<file path="src/rtl/flopoco_fmt_pkg.sv">
`default_nettype none
// ============================================================================
//  Module   : flopoco_fmt_pkg
//  Brief    : Shared definitions for the FloPoCo wE=4 / wF=10 float word and
//             the binary16 range classes used by the half-to-FloPoCo encoder.
//  Revision : 1.0 - initial release
// ============================================================================
package flopoco_fmt_pkg;

    localparam int WE        = 4;
    localparam int WF        = 10;
    localparam int FP_W      = 17;
    localparam int BIAS      = 7;
    localparam int HALF_BIAS = 15;

    // FloPoCo two-bit exception field
    localparam logic [1:0] EXC_ZERO   = 2'b00;
    localparam logic [1:0] EXC_NORMAL = 2'b01;
    localparam logic [1:0] EXC_INF    = 2'b10;
    localparam logic [1:0] EXC_NAN    = 2'b11;

    // Half exponent window that maps onto the wE=4 normal range (8..23)
    localparam logic [4:0] HALF_EXP_ALL1 = 5'd31;
    localparam logic [4:0] NORM_EXP_MIN  = 5'(HALF_BIAS - BIAS);
    localparam logic [4:0] NORM_EXP_MAX  = 5'(HALF_BIAS - BIAS + (1 << WE) - 1);

    typedef struct packed {
        logic [1:0]    exc;
        logic          sign;
        logic [WE-1:0] exp;
        logic [WF-1:0] frac;
    } flopoco_word_t;

    // Class of a binary16 input relative to the wE=4 target range
    typedef enum logic [2:0] {
        CLS_ZERO = 3'd0,   // exact zero
        CLS_SUB  = 3'd1,   // half subnormal, flushed
        CLS_UDF  = 3'd2,   // normal half below the target range
        CLS_NORM = 3'd3,   // representable normal
        CLS_OVF  = 3'd4,   // finite half above the target range
        CLS_INF  = 3'd5,   // infinity
        CLS_NAN  = 3'd6    // not-a-number
    } half_class_t;

    // Re-bias a representable half exponent (bias 15) to FloPoCo bias 7
    function automatic logic [WE-1:0] rebias(input logic [4:0] half_exp);
        return WE'(half_exp - NORM_EXP_MIN);
    endfunction

endpackage
`default_nettype wire

</file>
<file path="src/rtl/half_to_flopoco_4_10_classify.sv">
`default_nettype none
// ============================================================================
//  Module   : half_classify
//  Brief    : Combinational decode of an IEEE binary16 word into sign,
//             range class, raw exponent and fraction.
//  Revision : 1.0 - initial release
// ============================================================================
module half_classify
    import flopoco_fmt_pkg::*;
(
    input  logic [15:0]   i_half,
    output logic          o_sign,
    output half_class_t   o_cls,
    output logic [4:0]    o_exp,
    output logic [WF-1:0] o_frac
);

    logic          w_frac_nz;

    assign o_sign    = i_half[15];
    assign o_exp     = i_half[14:10];
    assign o_frac    = i_half[9:0];
    assign w_frac_nz = |i_half[9:0];

    // Range classification against the wE=4 normal window
    always_comb begin
        o_cls = CLS_NORM;
        if (o_exp == HALF_EXP_ALL1) begin
            o_cls = w_frac_nz ? CLS_NAN : CLS_INF;
        end else if (o_exp == 5'd0) begin
            o_cls = w_frac_nz ? CLS_SUB : CLS_ZERO;
        end else if (o_exp < NORM_EXP_MIN) begin
            o_cls = CLS_UDF;
        end else if (o_exp > NORM_EXP_MAX) begin
            o_cls = CLS_OVF;
        end
    end

endmodule
`default_nettype wire

</file>
<file path="src/rtl/half_to_flopoco_4_10.sv">
`default_nettype none
// ============================================================================
//  Module   : half_to_flopoco_4_10
//  Brief    : Two-stage valid/ready encoder from IEEE binary16 to the FloPoCo
//             17-bit float (wE=4, wF=10) with per-beat range flags and
//             saturating overflow/underflow event counters.
//             Build option HALF2FP_SATURATE_EN: overflow yields the largest
//             finite normal instead of infinity.
//  Revision : 1.0 - initial release
// ============================================================================
module half_to_flopoco_4_10
    import flopoco_fmt_pkg::*;
#(
    parameter int CNT_W                = 16,
    parameter bit FLUSH_SUBNORMAL_FLAG = 1'b1
) (
    input  logic             clk,
    input  logic             rst_n,
    input  logic             in_valid,
    output logic             in_ready,
    input  logic [15:0]      in_data,
    output logic             out_valid,
    input  logic             out_ready,
    output logic [FP_W-1:0]  out_data,
    output logic             out_ovf,
    output logic             out_udf,
    input  logic             cnt_clr,
    output logic [CNT_W-1:0] ovf_cnt,
    output logic [CNT_W-1:0] udf_cnt
);

    localparam logic [CNT_W-1:0] c_cnt_max = {CNT_W{1'b1}};
    localparam logic [CNT_W-1:0] c_cnt_one = {{(CNT_W-1){1'b0}}, 1'b1};

    // Decode of the incoming word
    logic          w_cls_sign;
    half_class_t   w_cls;
    logic [4:0]    w_cls_exp;
    logic [WF-1:0] w_cls_frac;

    // Stage 1 state
    logic          r_s1_valid;
    logic          r_s1_sign;
    half_class_t   r_s1_cls;
    logic [4:0]    r_s1_exp;
    logic [WF-1:0] r_s1_frac;

    // Stage 2 state
    logic            r_s2_valid;
    logic [FP_W-1:0] r_out_data;
    logic            r_out_ovf;
    logic            r_out_udf;

    logic [CNT_W-1:0] r_ovf_cnt;
    logic [CNT_W-1:0] r_udf_cnt;

    logic          w_s1_advance;
    logic          w_in_fire;
    logic          w_out_fire;
    flopoco_word_t w_pack;
    logic          w_pack_ovf;
    logic          w_pack_udf;

    half_classify u_classify (
        .i_half (in_data),
        .o_sign (w_cls_sign),
        .o_cls  (w_cls),
        .o_exp  (w_cls_exp),
        .o_frac (w_cls_frac)
    );

    assign w_s1_advance = !r_s2_valid || out_ready;
    assign in_ready     = !r_s1_valid || w_s1_advance;
    assign w_in_fire    = in_valid && in_ready;
    assign w_out_fire   = r_s2_valid && out_ready;

    assign out_valid = r_s2_valid;
    assign out_data  = r_out_data;
    assign out_ovf   = r_out_ovf;
    assign out_udf   = r_out_udf;
    assign ovf_cnt   = r_ovf_cnt;
    assign udf_cnt   = r_udf_cnt;

    // Stage 1: capture the decoded input whenever the slot can take a beat
    always_ff @(posedge clk or negedge rst_n) begin
        if (!rst_n) begin
            r_s1_valid <= 1'b0;
            r_s1_sign  <= 1'b0;
            r_s1_cls   <= CLS_ZERO;
            r_s1_exp   <= 5'd0;
            r_s1_frac  <= '0;
        end else if (in_ready) begin
            r_s1_valid <= in_valid;
            if (w_in_fire) begin
                r_s1_sign <= w_cls_sign;
                r_s1_cls  <= w_cls;
                r_s1_exp  <= w_cls_exp;
                r_s1_frac <= w_cls_frac;
            end
        end
    end

    // Pack the stage-1 beat into a FloPoCo word and its range flags
    always_comb begin
        w_pack      = '0;
        w_pack.sign = r_s1_sign;
        w_pack_ovf  = 1'b0;
        w_pack_udf  = 1'b0;
        case (r_s1_cls)
            CLS_NAN:  w_pack.exc = EXC_NAN;
            CLS_INF:  w_pack.exc = EXC_INF;
            CLS_SUB:  w_pack_udf = FLUSH_SUBNORMAL_FLAG;
            CLS_UDF:  w_pack_udf = 1'b1;
            CLS_NORM: begin
                w_pack.exc  = EXC_NORMAL;
                w_pack.exp  = rebias(r_s1_exp);
                w_pack.frac = r_s1_frac;
            end
            CLS_OVF: begin
                w_pack_ovf = 1'b1;
`ifdef HALF2FP_SATURATE_EN
                w_pack.exc  = EXC_NORMAL;
                w_pack.exp  = '1;
                w_pack.frac = '1;
`else
                w_pack.exc  = EXC_INF;
`endif
            end
            default:  w_pack.exc = EXC_ZERO;
        endcase
    end

    // Stage 2: output register, held stable while downstream stalls
    always_ff @(posedge clk or negedge rst_n) begin
        if (!rst_n) begin
            r_s2_valid <= 1'b0;
            r_out_data <= '0;
            r_out_ovf  <= 1'b0;
            r_out_udf  <= 1'b0;
        end else if (w_s1_advance) begin
            r_s2_valid <= r_s1_valid;
            if (r_s1_valid) begin
                r_out_data <= w_pack;
                r_out_ovf  <= w_pack_ovf;
                r_out_udf  <= w_pack_udf;
            end
        end
    end

    // Saturating event counters; clear wins over a same-cycle increment
    always_ff @(posedge clk or negedge rst_n) begin
        if (!rst_n) begin
            r_ovf_cnt <= '0;
            r_udf_cnt <= '0;
        end else if (cnt_clr) begin
            r_ovf_cnt <= '0;
            r_udf_cnt <= '0;
        end else begin
            if (w_out_fire && r_out_ovf && (r_ovf_cnt != c_cnt_max)) begin
                r_ovf_cnt <= r_ovf_cnt + c_cnt_one;
            end
            if (w_out_fire && r_out_udf && (r_udf_cnt != c_cnt_max)) begin
                r_udf_cnt <= r_udf_cnt + c_cnt_one;
            end
        end
    end

endmodule
`default_nettype wire
</file>
<file path="config.mk">
export PLATFORM = asap7
export DESIGN_NAME = half_to_flopoco_4_10
export DESIGN_NICKNAME = d
export VERILOG_FILES = /design/src/rtl/flopoco_fmt_pkg.sv /design/src/rtl/half_to_flopoco_4_10_classify.sv /design/src/rtl/half_to_flopoco_4_10.sv
export SDC_FILE = /design/constraint.sdc
export NUM_CORES = 1
export LEC_CHECK = 0
export BUFFER_PORTS_ARGS = -buffer_cell BUFx2_ASAP7_75t_R
export CORE_MARGIN = 1.5
export CORE_UTILIZATION = 56
export CORNER = TC
export CTS_CLUSTER_DIAMETER = 20
export CTS_CLUSTER_SIZE = 16
export DETAILED_ROUTE_END_ITERATION = 10
export PLACE_DENSITY_LB_ADDON = 0.12
export SLEW_MARGIN = 10
export SYNTH_ARGS = -nofsm -noshare
export SYNTH_HDL_FRONTEND = slang
export SYNTH_SLANG_ARGS = --single-unit
</file>
<file path="constraint.sdc">
# times in ps, capacitances in fF
create_clock -name clk -period 370 [get_ports clk]
set_clock_uncertainty 20 [all_clocks]
set_input_delay 55.5 -clock clk [delete_from_list [all_inputs] [get_ports clk]]
set_output_delay 55.5 -clock clk [all_outputs]
set_load 2 [all_outputs]
</file>
---- Yosys cells after proc, flatten, opt, wreduce, memory -nomap -nowiden ----
Index checks and enable logic that the tools add are counted.
word-level totals
  register bits after elaboration ......... 71
  output and inout port bits .............. 53
  logic and storage cells ................. 57
operators by class
  add/subtract/negate cells ............... 3
  $lt $le $gt $ge ......................... 2
  equal/unequal tests ..................... 9
  muxes and demuxes ....................... 14
  reductions and logical operators ........ 18
operators by type and width
  cell                   count
  $mux 16                4
  $add 16x1->16 const B  2
  $ne 16x16->1 const B   2
  $mux 14                1
  $mux 3                 4
  $reduce_or 10->1       1
  $eq 3x3->1 const B     3
  $eq 3x2->1 const B     2
  $logic_and 1x1->1      6
  $pmux 2 s3             1
  $eq 5x5->1 const B     1
  $gt 5x5->1 const B     1
  $logic_not 5->1        1
  $lt 5x4->1 const B     1
  $reduce_and 2->1       2
  $reduce_bool 2->1      2
  $reduce_or 2->1        2
  $sub 4x4->4 const B    1
  $eq 3x1->1 const B     1
  $mux 1                 3
  $logic_not 1->1        2
  $logic_or 1x1->1       2
  $mux 2                 1

---- Depth between registers and ports, before layout ----
Gate-level depths: netlist of the first run.
  depth in word-level cells ............... 5
  gate-level depth with buffers ........... 7
  depth with buffers taken out ............ 4

---- Hierarchy ----
A second synthesis of the first run with hierarchy kept.
unflattened totals
  cells, all modules ...................... 356
  area total of the unflattened synthesis .. 52.750 µm²
modules (own cells, without submodules)
  module                cells an instance  times used  area an instance (µm²)  sequential area each (µm²)
  half_to_flopoco_4_10  325                1           49.951                  26.915
  half_classify         31                 1           2.799                   0.000

---- Least setup slack after synthesis of the first run ----
OpenSTA, ideal clock, no wires.
  path type ............................... flip-flop to flip-flop
  start point ............................. register r_ovf_cnt[6], in the netlist ovf_cnt[6]
  end point ............................... register r_ovf_cnt[15], in the netlist ovf_cnt[15]
  arrival ................................. 263.7 ps
  slack ................................... 57.7 ps
  buffers on the path ..................... 1
  library setup time ...................... 28.5 ps
  period minus slack after synthesis ...... 312.3 ps
  stages on the path, launching flop included .. 6
  data required time ...................... 321.5 ps
  path through ............................ DFFASRHQNx1 -> OR4x1 -> OR5x1 -> BUFx6f -> OR4x1 -> AOI21x1
between the ends
  longest elaborated chain between the ends .. 3
  elaborated cells on any way between the ends .. 6
RTL lines
  item                                           line                                                      source
  start, declared                                half_to_flopoco_4_10.sv:54                                logic [CNT_W-1:0] r_ovf_cnt;
  start signal, assigned                         half_to_flopoco_4_10.sv:160                               r_ovf_cnt <= r_ovf_cnt + c_cnt_one;
  $add 16x1->16 or $ne 16x16->1 (tied branches)  half_to_flopoco_4_10.sv:160, half_to_flopoco_4_10.sv:159
  $mux 16 or $logic_and 1x1->1 (tied branches)   half_to_flopoco_4_10.sv:159                               if (w_out_fire && r_out_ovf && (r_ovf_cnt != c_cnt_max)) begin
  $mux 16 or $reduce_bool 2->1 (tied branches)   --
Parallel ways exist; a longest one is shown, timed or not. The select of a mux whose other input is x is not followed.
A chain may end at the register's enable or synchronous reset.

---- Worst setup path in the final report of the first run ----
  start point ............................. register r_ovf_cnt[5], in the netlist ovf_cnt[5]
  end point ............................... register r_ovf_cnt[15], in the netlist ovf_cnt[15]
The elaborated chain is that of the path after synthesis.

==> results.yml, run 1 <==
drt:
  wl_m4_um: 119
  wl_mm: 1.13
  antenna_left: 0
  drt_iter0_drc: 143
  via_count: 4357
  vias_per_cell: 6.80
  topRoutingLayerUsed: "M5"
  drt_first_pass_iters: 4
  wl_per_cell_um: 1.76
  drc_errors: 0
  drt-m2-wl_um: 383
  dr_wl_m3_um: 584
logic_synthesis:
  synth_seq_cells: 71
  syn-cell-area_um2: 55.7
  ys.flop_type: "DFFASRHQNx1"
  ys_async_sr_fraction_pct: 100
  ys_warn_count: 1
  seq_area_frac_synth_pct: 48.4
  postSynthCellCount: 383
  synth_cell_types: 31
  yosysTopAreaCell: "DFFASRHQNx1"
  synth.avg_cell_area_um2: 0.145
  synth.area.top_cells: "DFFASRHQNx1 (48%), NOR2x1 (5.8%), AO21x1 (5.0%)"
  yosysTopAreaCellShare_pct: 48.4
sta:
  fin_ws_ps: 38.6
  fin_setup_tns_ps: 0
  final_max_slew_viol_count: 0
  slew_headroom_pct: 42.2
  setup_violations: 0
  hold_viol: 7
  timing.hold.ws_ps: -9.64
  max_freq_mhz: 3020
  period_minus_slack_ps: 331
  grt_setup_unrepaired: "no"
  period_share_pct: 89.6
  tightest_slew_ps: 185
critical_path:
  r2r_end: "ovf_cnt[15]$_DFFE_PN0P_"
  r2r_cells: 4
  worst_path_largest_cell_delay_ps: 92
  crit_path_end_kind: "flip-flop"
  startpoint_type: "flip-flop"
  arrival_ps: 362
  crit-reg2reg-launch: "ovf_cnt[5]$_DFFE_PN0P_"
  crit_fanout: 12
  crit_top_cell: "OR4x1"
  rrSetupSlack_ps: 39
  cp_cell_sequence: "OR4x1, OR5x1, OR4x1, AOI21x1"
  worstSetupPathType: "reg2reg"
  slowest_stage: "OR5x1"
  required_ps: 401
pwr:
  powerDensity_mw_per_mm2: 6330
  p_seq_share_pct: 43.7
  swShare_pct: 36.5
  finalPower_mw: 0.443
  p_int_mw: 0.281
  clockPowerShare_pct: 33.9
  leakage_nw: 48.6
  combPwrFrac_pct: 22.4
  power_switching_mw: 0.162
  ir_drop_uv: 2610
die:
  coreArea_um2: 96.6
  rows: 36
  boundaryPins: 74
  start_util_pct: 57.6
  dieHeight_um: 13.0
  die_x_um: 13.0
  die_area_um2: 168
global_route:
  grt_pass1_vias: 4012
  grt-ovfl-total: 0
  grtUsageTotal_pct: 8.18
  grt_pass1_wl_mm: 1.82
  grt_max_degree: 72
clock_tree:
  insertion_delay_ps: 67
  cts_resized: 0
  path_clk_slew_ps: 40
  clock-sinks: 71
  cts_tree: "done"
  cts_max_level: 3
  cts_root_buf: "BUFx2"
  cts_max_path_buffers: 2
  cts_made_buffers: 9
finish:
  final_cell_area_um2: 70.0
  syn2layout_area_growth_pct: 25.8
  drive_gt1_share_pct: 29.2
  instances_no_fill: 641
  antenna_cells: 0
  final_nets: 585
status:
  violations: "hold timing"
  status: "finished, violations left"
hold_path:
  hp-class: "in2async"
placement:
  place_inst: 593
  numPortBuffers: 73
  dpl_cell_area_um2: 65.8
  place_ws_ps: 40.8
  gp_congestion: 0.553
  hpwl_um: 818
flow_run:
  drv_cap: 0
## critical path, delay by kind of cell (launching register included)
kind | cells | cell delay, ps
and+or+nand+nor | 3 | 202
DFF | 1 | 80
AOI/OAI and AO/OA | 1 | 13
## worst max-delay path by stage
stage	startpoint	cells after the start	endpoint	slack, ps
after floorplan	ovf_cnt[6]$_DFFE_PN0P_	5	ovf_cnt[15]$_DFFE_PN0P_	58
after detailed placement	ovf_cnt[5]$_DFFE_PN0P_	4	ovf_cnt[15]$_DFFE_PN0P_	41
after CTS	ovf_cnt[5]$_DFFE_PN0P_	4	ovf_cnt[15]$_DFFE_PN0P_	39
after global routing	ovf_cnt[5]$_DFFE_PN0P_	4	ovf_cnt[15]$_DFFE_PN0P_	33
after global placement	ovf_cnt[5]$_DFFE_PN0P_	4	ovf_cnt[15]$_DFFE_PN0P_	45
final	ovf_cnt[5]$_DFFE_PN0P_	4	ovf_cnt[15]$_DFFE_PN0P_	39
## layer usage
metal / GRT usage [%] / vias up
M1: - / 1625
M2: 17.5 / 2377
M3: 17.4 / 305
M4: 2.57 / 50
M5: 2.57 / 0
M6: 0 / 0
M7: 0 / -
## synthesized netlist by cell type, types with 3 or more instances
master	number
DFFASRHQNx1	71
INVx1	62
NOR2x1	37
AO21x1	32
OR4x1	18
AND3x1	17
AND5x1	15
BUFx2	14
OAI22x1	14
OR3x1	13
OAI21x1	12
NAND2x1	10
OA21x2	9
AND4x1	7
OA211x2	7
BUFx3	6
AOI21x1	5
NAND3x1	5
OR5x1	5
OR2x2	4
AOI211x1	3
BUFx6f	3
NOR3x1	3
## stage by stage
step           hold WS, ps  util, %
6_report             -9.64     72.5
5_1_grt              -3.10     72.5
4_1_cts              0.252     72.0
3_5_place_dp          37.4     68.2
3_3_place_gp          36.7     68.2
2_1_floorplan         14.3        -
## registers in the layout (all words and copies together) (netlist names)
signal      count
out_data       17
ovf_cnt        16
udf_cnt        16
r_s1_frac      10
r_s1_exp        4
r_s1_cls        3
out_ovf         1
out_udf         1
out_valid       1
r_s1_sign       1
r_s1_valid      1
## power groups by stage
stage	logic, mW	clock network [mW]	registers, mW
5_1_grt	0.105	0.158	0.195
2_1_floorplan	0.0657	0	0.197
6_report	0.0993	0.150	0.194
3_5_place_dp	0.0934	0	0.199
4_1_cts	0.0980	0.151	0.194
3_3_place_gp	0.0923	0	0.199
## cell usage in the layout, fill, tap and decap left out, types with 12 or more instances in the layout
cell,count
AND3x1,17
AND5x1,15
AO21x1,32
BUFx2,114
BUFx3,16
DFFASRHQNx1,71
INVx1,62
NOR2x1,37
OAI21x1,12
OAI22x1,14
OR3x1,13
OR4x1,18
TIEHIx1,71
## layout make-up
type | count | area [um2]
sequential | 71 | 26.9
fill | 504 | 26.6
multi-input combinational | 226 | 24.0
timing repair buffer | 123 | 9.35
tie | 71 | 3.11
inverter | 62 | 2.71
tap | 72 | 2.10
clock buffer | 12 | 1.24
clock inverter | 4 | 0.612
## logic make-up after synthesis
| logic type | Yosys count | share of synthesized area (%) |
|---|---|---|
| AND/OR/NAND/NOR | 136 | 24.1 |
| AO/OA/AOI/OAI | 88 | 18.4 |
| buffers and inverters | 85 | 8.44 |
| flip-flops | 71 | 48.4 |
| XOR/XNOR | 2 | 0.576 |
| other | 1 | 0.0786 |
## what timing repair did
action	CTS	global route
hold buffers	25	7
setup buffers	0	0
endpoints found under the hold margin	77	7
(Power assumes the default switching activity.)
==> inputs of run 2 (changes only) <==
SYNTH_HIERARCHICAL = 1   (was unset)
SYNTH_MINIMUM_KEEP_SIZE = 0   (was unset)
==> run 2 against run 1 <==
Against the previous run: the flow now finishes without violations; critical path depth rose by 1; critical endpoint unchanged; highest routed layer unchanged; power down 8.2%; clock power is 11% lower; synthesized area fell by 5.3%; via count shrank 14%; fmax is 2.1% lower; worst setup slack got worse by 7.1 ps.
==> results.yml, run 2 <==
finish:
  final_cell_mix: "BUFx2 (107), DFFASRHQNx1 (71), TIEHIx1 (71), INVx1 (59), AO21x1 (27)"
  largest_register_ffs: 17
  drive_gt1_share_pct: 33.4
  layout_commonest_cell: "BUFx2"
  syn2layout_area_growth_pct: 22.7
  antenna_cells: 0
  final_nets: 530
global_route:
  grtUsageTotal_pct: 7.68
  grt_max_degree: 43
  grt_pass1_vias: 3577
  grt-ovfl-total: 0
  grt_pass1_wl_mm: 1.67
logic_synthesis:
  ys_warn_count: 33
  postSynthCellCount: 355
  synth.avg_cell_area_um2: 0.148
  syn-cell-area_um2: 52.7
pwr:
  combPwrFrac_pct: 21.5
  ir_drop_uv: 1930
  powerDensity_mw_per_mm2: 6290
  p_int_mw: 0.264
  power_switching_mw: 0.142
  p_seq_share_pct: 45.6
  swShare_pct: 35.0
  clockPowerShare_pct: 32.9
  leakage_nw: 44.7
critical_path:
  crit_fanout: 6
  crit_path_end_kind: "flip-flop"
  required_ps: 392
  worst_path_largest_cell_delay_ps: 76
  cp_cell_sequence: "OR3x2, OR5x1, OR4x1, OR4x2, AOI21x1"
  worstSetupPathType: "reg2reg"
  arrival_ps: 360
  slowest_stage: "DFFASRHQNx1"
  startpoint_type: "flip-flop"
die:
  dieHeight_um: 12.7
  die_area_um2: 161
  boundaryPins: 74
  die_x_um: 12.7
  rows: 35
  coreArea_um2: 91.3
  start_util_pct: 57.7
drt:
  drt_iter0_drc: 166
  dr_wl_m3_um: 530
  vias_per_cell: 6.47
  drc_errors: 0
  drt-m2-wl_um: 349
  via_count: 3767
  antenna_left: 0
  drt_first_pass_iters: 4
  wl_um: 999
  wl_per_cell_um: 1.72
  wl_m4_um: 84
clock_tree:
  clock-sinks: 71
  path_clk_slew_ps: 32
  cts_setup_buffers: 0
  cts_resized: 0
  insertion_delay_ps: 64
  cts_made_buffers: 9
  cts_root_buf: "BUFx2"
  ctsHoldBuffers: 19
  cts_tree: "done"
  cts_max_level: 3
  cts_max_path_buffers: 2
sta:
  period_share_pct: 91.5
  fin_setup_tns_ps: 0
  max_freq_mhz: 2950
  setup_violations: 0
  grt_setup_unrepaired: "no"
  hold_viol: 0
  tightest_slew_ps: 166
  period_minus_slack_ps: 338
  fin_ws_ps: 31.5
  final_max_slew_viol_count: 0
  slew_headroom_pct: 48.1
placement:
  hpwl_um: 738
  place_ws_ps: 34.7
  numPortBuffers: 73
  gp_congestion: 0.541
flow_run:
  drv_cap: 0
hold_path:
  hp-class: "in2reg"
status:
  status: "complete, no violations"
## run 2: changes by cell type in the layout (fill, tap and decap cells not counted), sizes merged, moves of 5 or more
cell   before  now
AND3       17   10
AND2        2    8
BUF       135  115
NAND2      10    3
NAND3       5    0
NOR2       37   23
AND5       15    1
AND4        7    1
XNOR2       0    8
OA211       7   16
AO21       32   27
## run 2: final cells by class
class	instances	area (um2)
clock buffer	12	1.21
clock inverter	2	0.175
fill	530	26.7
inverter	59	2.58
multi-input combinational	194	20.9
sequential	71	26.9
tap	70	2.04
tie	71	3.11
timing repair buffer	103	7.70
## run 2: critical path: cells and delay by family, from the launching register on
kind,cells,cell delay [ps]
AND/OR/NAND/NOR,4,210
flip-flops,1,76
AO/OA/AOI/OAI,1,13
## run 2: power by group through the flow
stage | logic, mW | clock network, mW | registers (mW)
after floorplan | 0.0626 | 0 | 0.189
after global placement | 0.0825 | 0 | 0.191
after detailed placement | 0.0833 | 0 | 0.191
after CTS | 0.0869 | 0.134 | 0.186
after global routing | 0.0927 | 0.142 | 0.187
final | 0.0874 | 0.134 | 0.186
## run 2: layer usage
metal / track usage (%) / vias up / part of all wire (%)
M1: - / 1415 / -
M2: 16.0 / 2083 / 35
M3: 16.6 / 215 / 53
M4: 2.33 / 54 / 8.4
M5: 2.37 / 0 / 3.6
M6: 0 / 0 / 0
M7: 0 / - / 0
## run 2: worst paths after layout
check / slack, ps / to / startpoint / depth (start not counted)
setup / recovery: 32 / ovf_cnt[15]$_DFFE_PN0P_ / ovf_cnt[1]$_DFFE_PN0P_ / 5
hold / removal: 3 / out_valid$_DFFE_PN0P_ / out_ready / 3
setup reg to reg: 32 / ovf_cnt[15]$_DFFE_PN0P_ / ovf_cnt[1]$_DFFE_PN0P_ / 5
hold reg to reg: 34 / out_data[10]$_DFFE_PN0P_ / r_s1_exp[0]$_DFFE_PN0P_ / 1
max in group asynchronous: 204 / out_data[16]$_DFFE_PN0P_ / rst_n / 4
min in group asynchronous: 15 / udf_cnt[4]$_DFFE_PN0P_ / rst_n / 3
## run 2: through the flow
step	area [um2]	instances	util, %	power [mW]	hold WS (ps)
after floorplan	55.7	425	-	0.251	14.3
after global placement	61.4	543	67.3	0.273	36.7
after detailed placement	61.4	543	67.3	0.274	37.5
after CTS	64.2	576	70.3	0.406	1.93
after global routing	64.6	582	70.8	0.421	0.794
final	64.6	582	70.8	0.407	3.22
==> inputs of run 3 (changes only) <==
CELL_PAD_IN_SITES_DETAIL_PLACEMENT = 0   (was unset)
CELL_PAD_IN_SITES_GLOBAL_PLACEMENT = 1   (was unset)
CORE_UTILIZATION = 45   (was 56)
==> run 3 against run 2 <==
Against the previous run: register-to-register slack gained 6 ps; final cell count grew 1.5%; clock power grew 14%; count of clock-buffer cells in the layout grew 2; global-route usage shrank 1.3 points; non-clock buffer count shrank 1; die area grew 18%; first-iteration DRC count shrank 47%; combinational power shrank 1%; critical path depth is the same; critical path type unchanged; largest cell class unchanged; highest routed layer unchanged.
==> results.yml, run 3 (synthesis results as in run 2) <==
status:
  status: "complete, no violations"
sta:
  setup_violations: 0
  period_share_pct: 89.9
  timing.hold.ws_ps: 8.18
  max_freq_mhz: 3010
  fin_ws_ps: 37.4
  period_minus_slack_ps: 333
  grt_setup_unrepaired: "no"
  final_max_slew_viol_count: 0
  fin_setup_tns_ps: 0
  tightest_slew_ps: 154
  hold_viol: 0
  slew_headroom_pct: 51.9
critical_path:
  crit_path_end_kind: "flip-flop"
  slowest_stage: "DFFASRHQNx1"
  arrival_ps: 369
  startpoint_type: "flip-flop"
  crit_top_cell: "OR4x1"
  required_ps: 406
  crit_fanout: 6
  cp_cell_sequence: "OR3x2, OR5x1, OR4x1, OR4x1, OA211x2"
  worstSetupPathType: "reg2reg"
  worst_path_largest_cell_delay_ps: 73
clock_tree:
  insertion_delay_ps: 62
  cts_root_buf: "BUFx4"
  ctsHoldBuffers: 19
  cts_tree: "done"
  path_clk_slew_ps: 21
  cts_resized: 0
  cts_max_level: 3
  cts_max_path_buffers: 2
  cts_setup_buffers: 0
  cts_made_buffers: 9
  clock-sinks: 71
global_route:
  grtUsageTotal_pct: 6.39
  grtUsagem3_pct: 13.2
  grtUsagem4_pct: 1.57
  busiest_layer: "M2"
  grt_max_degree: 51
  grtUsagem2_pct: 13.7
  grt-ovfl-total: 0
  grt_pass1_vias: 3453
  grt_pass1_wl_mm: 1.62
drt:
  wl_um: 978
  drt_first_pass_iters: 2
  drt-m2-wl_um: 383
  antenna_left: 0
  dr_wl_m3_um: 499
  via_count: 3633
  vias_per_cell: 6.15
  wl_per_cell_um: 1.65
  drt_iter0_drc: 88
  drc_errors: 0
  wl_m4_um: 55
die:
  boundaryPins: 74
  die_x_um: 13.8
  rows: 39
  die_area_um2: 191
  coreArea_um2: 114
  start_util_pct: 46.3
  dieHeight_um: 13.8
finish:
  drive_gt1_share_pct: 33.5
  multi_input_area_um2: 20.9
  syn2layout_area_growth_pct: 23.7
  antenna_cells: 0
  layout_commonest_cell: "BUFx2"
  final_cell_mix: "BUFx2 (97), DFFASRHQNx1 (71), TIEHIx1 (71), INVx1 (59), AO21x1 (27)"
  final_nets: 529
  num-fill-cells: 657
  largest_register_ffs: 17
  seqCellArea_um2: 26.9
placement:
  hpwl_um: 736
  place_ws_ps: 36.6
  numPortBuffers: 73
  gp_congestion: 0.519
flow_run:
  drv_cap: 0
pwr:
  finalPower_mw: 0.425
  powerDensity_mw_per_mm2: 6530
  ir_drop_uv: 2140
  leakage_nw: 45.4
hold_path:
  hp-class: "in2reg"
==> run 3: changes by cell type in the layout (fill, tap and decap cells not counted) <==
| cell | before | now |
|---|---|---|
| BUFx2 | 107 | 97 |
| BUFx4 | 0 | 9 |
| BUFx3 | 4 | 6 |
| BUFx6f | 0 | 2 |
| BUFx8 | 2 | 0 |
| INVx3 | 0 | 2 |
| INVx4 | 2 | 0 |
==> run 3: cell type report <==
type / instances / share of cell area [%]
tie: 71 / 4.77
multi-input combinational: 194 / 32.1
sequential: 71 / 41.3
inverter: 59 / 3.96
tap: 78 / 3.49
clock buffer: 14 / 2.37
clock inverter: 2 / 0.224
timing repair buffer: 102 / 11.8
==> run 3: layer usage <==
layer	up-vias	share of wire [%]
M1	1415	-
M3	162	51
M4	52	5.6
M6	0	0
M7	-	0
M2	2004	39
M5	0	4.0
==> run 3: where the power goes <==
part	total (mW)	leakage [nW]	switching, mW	internal, mW
sequential	0.186	10.8	0.0162	0.170
clock	0.153	2.05	0.0765	0.0762
combinational	0.0863	32.6	0.0478	0.0385
total	0.425	45.4	0.140	0.285
==> run 3: path summary, 6_finish.rpt <==
check / start / end / slack, ps / cells past startpoint
setup / recovery: ovf_cnt[1]$_DFFE_PN0P_ / ovf_cnt[14]$_DFFE_PN0P_ / 37 / 5
hold / removal: out_ready / out_valid$_DFFE_PN0P_ / 8 / 3
setup reg to reg: ovf_cnt[1]$_DFFE_PN0P_ / ovf_cnt[14]$_DFFE_PN0P_ / 37 / 5
hold reg to reg: out_data[15]$_DFFE_PN0P_ / out_data[15]$_DFFE_PN0P_ / 36 / 1
max in group asynchronous: rst_n / out_data[14]$_DFFE_PN0P_ / 223 / 4
min in group asynchronous: rst_n / udf_cnt[12]$_DFFE_PN0P_ / 12 / 3
==> run 3: per-stage QoR <==
step	instance area (um2)	util, %	instances
6_report	65.2	57.3	591
5_1_grt	65.2	57.3	591
4_1_cts	65.0	57.2	589
3_5_place_dp	61.9	54.5	554
3_3_place_gp	61.9	54.5	554
2_1_floorplan	55.7	-	425
==> run 3: worst max-delay path, delay by kind of cell, from the launching register on <==
kind | cells | cell delay, ps
compound gates | 1 | 36
flops | 1 | 73
simple gates | 4 | 198
